--- config.mk ---
export PLATFORM = ihp-sg13g2
export DESIGN_NAME = logic_op_core
export DESIGN_NICKNAME = d
export VERILOG_FILES = /design/src/rtl/logic_op_pkg.sv /design/src/rtl/logic_op_fifo.sv /design/src/rtl/logic_op_core.sv
export SDC_FILE = /design/constraint.sdc
export NUM_CORES = 1
export LEC_CHECK = 0
export BUFFER_PORTS_ARGS = -buffer_cell sg13g2_buf_1
export CAP_MARGIN = 20
export CORE_MARGIN = 25
export CORE_UTILIZATION = 54
export CTS_BUF_LIST = sg13g2_buf_8
export CTS_CLUSTER_SIZE = 7
export DETAILED_ROUTE_END_ITERATION = 6
export PLACE_DENSITY = 0.83
export SLEW_MARGIN = 5
export SYNTH_ARGS = -nofsm -noshare
export SYNTH_HDL_FRONTEND = slang
export SYNTH_SLANG_ARGS = --single-unit
--- constraint.sdc ---
create_clock -name clk -period 1.05 [get_ports clk]
set_clock_uncertainty 0.2 [all_clocks]
set_input_delay 0.105 -clock clk [delete_from_list [all_inputs] [get_ports clk]]
set_output_delay 0.105 -clock clk [all_outputs]
set_load 0.02 [all_outputs]
--- src/rtl/logic_op_pkg.sv ---
// Shared types for the logic-op core: op encoding, default sizes, FIFO entry layout.
// Optional parity bit per entry is enabled with macro LOGIC_OP_PARITY_EN.
package logic_op_pkg;

   localparam int unsigned DATA_W_DEF     = 4;
   localparam int unsigned FIFO_DEPTH_DEF = 4;
   localparam int unsigned OP_W           = 3;

   typedef enum logic [OP_W-1:0] {
      OP_AND  = 3'd0,
      OP_OR   = 3'd1,
      OP_XOR  = 3'd2,
      OP_NAND = 3'd3,
      OP_NOR  = 3'd4,
      OP_XNOR = 3'd5,
      OP_NOT  = 3'd6,
      OP_ANDN = 3'd7
   } op_e;

   typedef struct packed {
      op_e                   op;
      logic [DATA_W_DEF-1:0] data;
`ifdef LOGIC_OP_PARITY_EN
      logic                  par;
`endif
   } res_entry_t;

endpackage

--- src/rtl/logic_op_fifo.sv ---
// Show-ahead result FIFO with drop-on-full overflow detection and sticky error flag.
module logic_op_fifo #(
   parameter int unsigned WIDTH = 8,
   parameter int unsigned DEPTH = 4
) (
   input  logic                     clk,
   input  logic                     rst_n,
   input  logic                     push,
   input  logic                     pop,
   input  logic                     err_clr,
   input  logic [WIDTH-1:0]         wdata,
   output logic [WIDTH-1:0]         rdata,
   output logic                     valid,
   output logic [$clog2(DEPTH):0]   cnt,
   output logic                     ovf
);

   localparam int unsigned PTR_W = $clog2(DEPTH);
   localparam int unsigned CNT_W = PTR_W + 1;

   logic [WIDTH-1:0] mem [DEPTH];
   logic [PTR_W-1:0] wr_ptr;
   logic [PTR_W-1:0] rd_ptr;
   logic [CNT_W-1:0] cnt_nxt;
   logic             full;
   logic             pop_ok;
   logic             push_ok;

   // A push into a full FIFO still lands when the head leaves on the same edge.
   assign full    = (cnt == CNT_W'(DEPTH));
   assign pop_ok  = pop & valid;
   assign push_ok = push & (~full | pop_ok);
   assign rdata   = mem[rd_ptr];

   always_comb begin
      cnt_nxt = cnt;
      if (push_ok && !pop_ok) begin
         cnt_nxt = cnt + CNT_W'(1);
      end else if (pop_ok && !push_ok) begin
         cnt_nxt = cnt - CNT_W'(1);
      end
   end

   always_ff @(posedge clk or negedge rst_n) begin
      if (!rst_n) begin
         for (int unsigned i = 0; i < DEPTH; i++) begin
            mem[i] <= '0;
         end
         wr_ptr <= '0;
         rd_ptr <= '0;
         cnt    <= '0;
         valid  <= 1'b0;
         ovf    <= 1'b0;
      end else begin
         if (push_ok) begin
            mem[wr_ptr] <= wdata;
            wr_ptr      <= wr_ptr + PTR_W'(1);
         end
         if (pop_ok) begin
            rd_ptr <= rd_ptr + PTR_W'(1);
         end
         cnt   <= cnt_nxt;
         valid <= (cnt_nxt != '0);
         // New overflow wins over a coincident clear.
         ovf   <= (push & full & ~pop_ok) | (ovf & ~err_clr);
      end
   end

endmodule

--- src/rtl/logic_op_core.sv ---
// Two-stage bitwise logic unit feeding a show-ahead result FIFO.
// Macro LOGIC_OP_PARITY_EN adds a stored per-entry parity output out_par.
module logic_op_core
   import logic_op_pkg::*;
#(
   parameter int unsigned DATA_W     = DATA_W_DEF,
   parameter int unsigned FIFO_DEPTH = FIFO_DEPTH_DEF
) (
   input  logic                          clk,
   input  logic                          rst_n,
   input  logic [DATA_W-1:0]             data1,
   input  logic [DATA_W-1:0]             data2,
   input  logic                          data_en,
   input  logic [2:0]                    op_sel,
   output logic [DATA_W-1:0]             out_data,
   output logic [2:0]                    out_op,
   output logic                          out_valid,
   input  logic                          out_ready,
   output logic [$clog2(FIFO_DEPTH):0]   fifo_cnt,
   output logic                          ovf_err,
`ifdef LOGIC_OP_PARITY_EN
   output logic                          out_par,
`endif
   input  logic                          err_clr
);

`ifdef LOGIC_OP_PARITY_EN
   localparam int unsigned PAR_W = 1;
`else
   localparam int unsigned PAR_W = 0;
`endif
   localparam int unsigned ENTRY_W = OP_W + DATA_W + PAR_W;

   logic               s1_vld;
   logic [DATA_W-1:0]  s1_a;
   logic [DATA_W-1:0]  s1_b;
   op_e                s1_op;
   logic [DATA_W-1:0]  res;
   logic [ENTRY_W-1:0] wr_entry;
   logic [ENTRY_W-1:0] rd_entry;

   // Operand capture stage
   always_ff @(posedge clk or negedge rst_n) begin
      if (!rst_n) begin
         s1_vld <= 1'b0;
         s1_a   <= '0;
         s1_b   <= '0;
         s1_op  <= OP_AND;
      end else begin
         s1_vld <= data_en;
         if (data_en) begin
            s1_a  <= data1;
            s1_b  <= data2;
            s1_op <= op_e'(op_sel);
         end
      end
   end

   always_comb begin
      res = '0;
      case (s1_op)
         OP_AND:  res = s1_a & s1_b;
         OP_OR:   res = s1_a | s1_b;
         OP_XOR:  res = s1_a ^ s1_b;
         OP_NAND: res = ~(s1_a & s1_b);
         OP_NOR:  res = ~(s1_a | s1_b);
         OP_XNOR: res = ~(s1_a ^ s1_b);
         OP_NOT:  res = ~s1_a;
         OP_ANDN: res = s1_a & ~s1_b;
      endcase
   end

`ifdef LOGIC_OP_PARITY_EN
   assign wr_entry = {s1_op, res, ^res};
   assign out_par  = rd_entry[0];
`else
   assign wr_entry = {s1_op, res};
`endif
   assign out_op   = rd_entry[ENTRY_W-1 -: OP_W];
   assign out_data = rd_entry[PAR_W +: DATA_W];

   logic_op_fifo #(
      .WIDTH (ENTRY_W),
      .DEPTH (FIFO_DEPTH)
   ) u_fifo (
      .clk     (clk),
      .rst_n   (rst_n),
      .push    (s1_vld),
      .pop     (out_ready),
      .err_clr (err_clr),
      .wdata   (wr_entry),
      .rdata   (rd_entry),
      .valid   (out_valid),
      .cnt     (fifo_cnt),
      .ovf     (ovf_err)
   );

endmodule

==> results of run 1 <==
-- cell usage after synthesis --
library cell  number
buf_8              2
mux2_1            17
buf_2              4
nand3_1           19
xor2_1             1
and3_1             6
nand4_1            2
nor2b_1            6
nand2b_1           5
nor2_1            13
a22oi_1            5
buf_4              4
nand2_1            6
xnor2_1            6
or2_2              4
a21o_1             4
nor4_1             5
o21ai_1           35
mux2_2             5
a21oi_1           12
a221oi_1           4
nor2_2             5
buf_16             2
nor2b_2            1
inv_1              3
buf_1              3
or2_1              1
nor3_1             2
nand2_2            3
dfrbpq_1          49
and2_1             7
mux4_1             7
-- layout by cell type, fill, tap and decap left out, drive strengths merged, types with 6 or more instances in the layout --
cell	Yosys	routed
buf	15	124
nor2	18	18
xnor2	6	6
inv	3	10
mux4	7	7
mux2	22	22
dlygate4sd3	0	14
and2	7	7
and3	6	6
dfrbpq	49	49
nand2	9	9
o21ai	35	35
a21oi	12	12
nand3	19	19
nor2b	7	7
-- worst max path at each step --
stage,cells after the start,end,start
5_1_grt,6,u_fifo.mem[10],s1_op[0]
4_1_cts,6,u_fifo.mem[17],s1_op[1]
3_3_place_gp,6,u_fifo.mem[8],s1_op[2]
2_1_floorplan,5,u_fifo.mem[5],u_fifo.valid
6_report,5,u_fifo.mem[8],s1_op[0]
3_5_place_dp,5,u_fifo.mem[14],s1_op[1]
-- cell type report --
class	count	area (um^2)	share of cell area, %
flip-flops and latches	49	2410	37.8
clock buffers	9	212	3.33
inverters	3	16.3	0.256
clock inverters	7	38.1	0.597
repair buffers	129	1480	23.3
multi-input cells	181	2210	34.7
-- critical path: cells and delay by family (launching register included) --
kind	cells	cell delay, ns
compound gates	3	0.37
buf+inv	1	0.14
flops	1	0.21
simple gates	1	0.13
-- sequential cells by signal, summed over array words and instances (netlist names) --
register	count
u_fifo.cnt	3
s1_a	4
s1_op	3
u_fifo.ovf	1
u_fifo.wr_ptr	2
s1_vld	1
u_fifo.rd_ptr	2
u_fifo.valid	1
u_fifo.mem	28
s1_b	4
-- routing by layer --
metal | global-route usage [%] | up-vias | wire (um)
Metal1 | - | 1205 | -
Metal2 | 16.2 | 1084 | 5100
Metal3 | 9.56 | 69 | 3910
Metal4 | 0 | 4 | 388
Metal5 | 0 | - | 47
-- power by group --
group | switching (mW) | internal (mW)
clock network | 0.470 | 0.651
registers | 0.297 | 3.51
logic | 1.27 | 1.62
-- cells by family (layout without fill, tap and decap cells) --
family | Yosys count | after routing | synth area share [%]
xor gates and xnor gates | 7 | 7 | 2.10
AOI/OAI and AO/OA | 60 | 60 | 12.2
DFF | 49 | 49 | 49.7
buffers and inverters | 18 | 148 | 5.59
muxes | 29 | 29 | 14.0
and+or+nand+nor | 85 | 85 | 16.5
-- what timing repair did --
| item | 4_1_cts | 5_1_grt |
|---|---|---|
| hold buffers | 14 | 0 |
| resized for setup | 19 | 28 |
| setup endpoints to repair | 36 | 83 |
| setup buffers | 7 | 5 |
| pin swaps | 17 | 14 |
| gates cloned | 0 | 0 |
| hold endpoints to repair | 14 | 0 |
==> impl_results.md, run 1 <==
* WL final at 9.45 mm
* Synth top area share at 49.7%
* RSZ-0062 raised after global routing: yes
* Initial core utilization at 56.6%
* Hpwl dp at 6.78 mm
* Placement Rows at 24
* CTS Sinks at 49
* Critical Path Max Stage Delay at 0.21 ns
* Setup TNS at -2.70 ns
* Vias in the first global route at 2346
* CP required at 0.89 ns
* Initial DRC count at 181
* Area grow syn2layout at 31.9%
* CP cell instances: buf_1 > nor2b_1 > a21oi_1 > a21o_1 > o21ai_1
* Synthesized area per cell at 19.5 um^2
* Worst skew pair latency at 0.17 ns
* Rel. slew slack at 92.7%
* CP Launch Type: register
* First-pass GRT wire length at 15.1 mm
* Final Util at 74.7%
* I/O pin cnt at 28
* Mapped Nets at 264
* Largest net degree at the start of global routing at 9
* Port bufs at 27
* Die width at 145 um
* Post-route ant nets at 0
* CP Max Fanout at 6
* Max cap viols at 0
* Post-route setup slack at -0.142 ns
* H-Tree Depth at 3
* Mapped cell area at 4830 um^2
* Core ar. at 8530 um^2
* Clock Pin Slew Worst Setup and Hold Paths at 0.03 ns
* Finished layout cell area at 6380 um^2
* Well Taps at 0
* RR Startpoint: s1_op[0]
* Total GRT Usage at 6.24%
* R2r setup slk at -0.14 ns
* Reg2reg path depth at 5
* Fin crit share at 114%
* HP Class: in -> reg
* Leakage at 196 nW
* Slowest CP cell: dfrbpq_1
* Initial DRT Pass Iterations at 4
* CTS buffer count at 9
* DR vias/cell at 6.25
* Die area at 20900 um^2
* Status: complete, but fails checks
* Tmin final at 1.19 ns
* Initial antenna violation count at 0
* Placed instance count at 338
* Finished Layout Cells at 378
* Gate Count Post-Synth at 248
* Hold path cells at 4
* Fmax at 839 MHz
* Fillcell total at 335
* Root buffer cell: buf_8
* Worst slack, placed at -0.152 ns
* Synth cell types at 32
* Kind of critical path: reg -> reg
* Endpoint class of the critical path: register
* Synth Warn # at 1
* Seq cells post-synth at 49
* Crit path DAT at 1.03 ns
* Die H at 145 um
* Worst Hold Launch: out_ready
* Final Hold Slack at 0.0475 ns
* Top cells by area, synth: dfrbpq_1 50%, o21ai_1 6.6%, mux2_1 6.4%
* Nets at 389
* Post-DP Area at 5540 um^2
* Failing checks: negative setup slack
* Max-fanout violation count at 0
* DRC Markers at 0
* Pwr Density at 1220 nW/um^2
* Gpl congestion at 0.487
* Total Power at 7.81 mW
* Final hold viol count at 0
* Share of layout cells above drive strength 1 at 24.9%
* Max Buffers Root-to-Sink at 2
* Total gr overflow at 0
* Final setup fails at 38
* Via Count at 2362
* N_diodes at 0
* CTS tree: done
* Worst-Margin Slew at 0.184 ns
* Post-synthesis sequential area ratio at 49.7%
* Synth area leader: dfrbpq_1
* Reg2reg end: u_fifo.mem[8]
* VDD IR max at 11.4 mV
* Max Transition Viols Final at 0
* Hold EP: u_fifo.rd_ptr[0]
* Avg WL per Cell at 25.0 um
(Power assumes the default switching activity.)
==> inputs of run 2 (changes only) <==
Settings changed: CORE_MARGIN 25 to not set.
==> impl_results.md, run 2 (synthesis results as in run 1) <==
* Post-route ant nets at 0
* Commonest non-fill, non-tap cell in the layout: buf_1
* Max-fanout violation count at 0
* CP startpoint: s1_a[2]
* Sw frac at 26.4%
* RR Startpoint: s1_a[2]
* HP Class: in -> reg
* Finished layout cell area at 6280 um^2
* Reg2reg path depth at 5
* Share of layout cells above drive strength 1 at 26.5%
* Gpl congestion at 0.487
* Net Sw Power at 2.00 mW
* Largest net degree at the start of global routing at 9
* Rel. slew slack at 93.0%
* Clock Pin Slew Worst Setup and Hold Paths at 0.03 ns
* RSZ-0062 raised after global routing: yes
* CTS buffer count at 9
* Slowest CP cell: dfrbpq_1
* Fmax at 820 MHz
* Total Power at 7.58 mW
* Post-DP Area at 5540 um^2
* CTS tree: done
* Final hold viol count at 0
* Max Buffers Root-to-Sink at 2
* Die width at 130 um
* R2r setup slk at -0.17 ns
* Area grow syn2layout at 29.8%
* Reg2reg end: u_fifo.mem[9]
* Placement Rows at 24
* Max cap viols at 0
* CP cell instances: a21oi_1 > a221oi_1 > buf_2 > nand3_1 > o21ai_1
* Worst Path Buf+Inv at 1
* Top reg by flops: u_fifo.mem
* Top Registers: u_fifo.mem (28), s1_a (4), s1_b (4)
* Worst-Margin Slew at 0.175 ns
* Max Transition Viols Final at 0
* Seq pwr share at 50.0%
* Worst Hold Launch: out_ready
* CP Launch Type: register
* Initial antenna violation count at 0
* Total gr overflow at 0
* Root buffer cell: buf_8
* Avg WL per Cell at 24.8 um
* Hold path cells at 4
* Vias in the first global route at 2293
* Hpwl dp at 6.53 mm
* H-Tree Depth at 3
* Die area at 16800 um^2
* Hold EP: u_fifo.rd_ptr[0]
* Critical Path Max Stage Delay at 0.25 ns
* I/O pin cnt at 28
* Crit path DAT at 1.06 ns
* CP delay by family, top: compound AO/OA/AOI/OAI gates
* CP required at 0.89 ns
* Initial core utilization at 56.6%
* CTS Sinks at 49
* Endpoint class of the critical path: register
* Pwr Density at 1210 nW/um^2
* First-pass GRT wire length at 14.5 mm
* Internal power at 5.58 mW
* Kind of critical path: reg -> reg
* Leakage at 198 nW
* Well Taps at 0
* Max reg flops at 28
* Worst slack, placed at -0.151 ns
* Final Hold Slack at 0.0252 ns
* Port bufs at 27
* Initial DRT Pass Iterations at 4
* Post-route setup slack at -0.169 ns
* Status: complete, but fails checks
* Comb power frac at 34.9%
* WL final at 9.27 mm
* Worst skew pair latency at 0.18 ns
* Placed instance count at 335
* DR vias/cell at 6.40
* Most frequent cells in the layout: 59 x buf_1, 41 x dfrbpq_1, 35 x o21ai_1, 33 x buf_2, 27 x buf_8
* N_diodes at 0
* Core ar. at 8530 um^2
* Fin crit share at 116%
* Tmin final at 1.22 ns
* Nets at 384
* Total GRT Usage at 7.47%
* Die H at 130 um
* DRC Markers at 0
* CP Max Fanout at 7
* Initial DRC count at 127
* Finished Layout Cells at 373
* Clk network pwr share at 15.1%
* VDD IR max at 9.70 mV
* Failing checks: negative setup slack
* Final setup fails at 32
* Via Count at 2388
## run 2: cell count changes in the layout (fill, tap and decap cells not counted), sizes merged
cell         delta
dlygate4sd3     -1
buf             -4
## run 2: metrics by stage
stage / TNS [ns] / util, %
after global placement: -1.52 / 64.9
after floorplan: -1.17 / -
after detailed placement: -2.23 / 64.9
after global routing: -4.44 / 73.5
final: -2.95 / 73.5
after CTS: -2.10 / 71.9
## run 2: worst max path at each step
stage / endpoint / slack [ns] / depth (start not counted)
after global placement: u_fifo.mem[14] / -0.09 / 5
after floorplan: u_fifo.mem[5] / -0.06 / 5
after detailed placement: u_fifo.mem[17] / -0.15 / 5
after global routing: u_fifo.mem[7] / -0.21 / 6
final: u_fifo.mem[9] / -0.17 / 5
after CTS: u_fifo.mem[7] / -0.11 / 6
## run 2: cell type report
class	instances	area (um^2)
Sequential cell	49	2410
Clock buffer	9	212
Fill cell	342	2260
Clock inverter	7	38.1
Multi-Input combinational cell	181	2220
Inverter	3	16.3
Timing Repair Buffer	124	1380
## run 2: power by group through the flow
stage | logic [mW] | clock network, mW | registers, mW
2_1_floorplan | 1.60 | 0 | 3.80
3_3_place_gp | 2.36 | 0 | 3.77
3_5_place_dp | 2.42 | 0 | 3.80
4_1_cts | 2.56 | 1.15 | 3.79
5_1_grt | 2.85 | 1.22 | 3.85
6_report | 2.64 | 1.15 | 3.80
## run 2: layer usage
metal   vias up  routed length [um]  part of all wire (%)  GRT usage (%)
Metal3       81                3780                    41           11.1
Metal5        -                   0                     0              0
Metal1     1203                   -                     -              -
Metal4        0                 389                   4.2              0
Metal2     1104                5100                    55           20.0
## run 2: timing repair
| action | in CTS | in global routing |
|---|---|---|
| hold buffers | 13 | 0 |
| hold endpoints to repair | 13 | 0 |
| endpoints found under the setup margin | 37 | 49 |
| pin swaps | 12 | 21 |
| resized for setup | 26 | 18 |
| setup buffers | 2 | 9 |
## run 2: worst reg2reg max path, stage delays in order, from the launching register on
cell      delay [ns]
dfrbpq_1        0.25
a21oi_1         0.12
a221oi_1        0.18
buf_2           0.13
nand3_1         0.09
o21ai_1         0.12
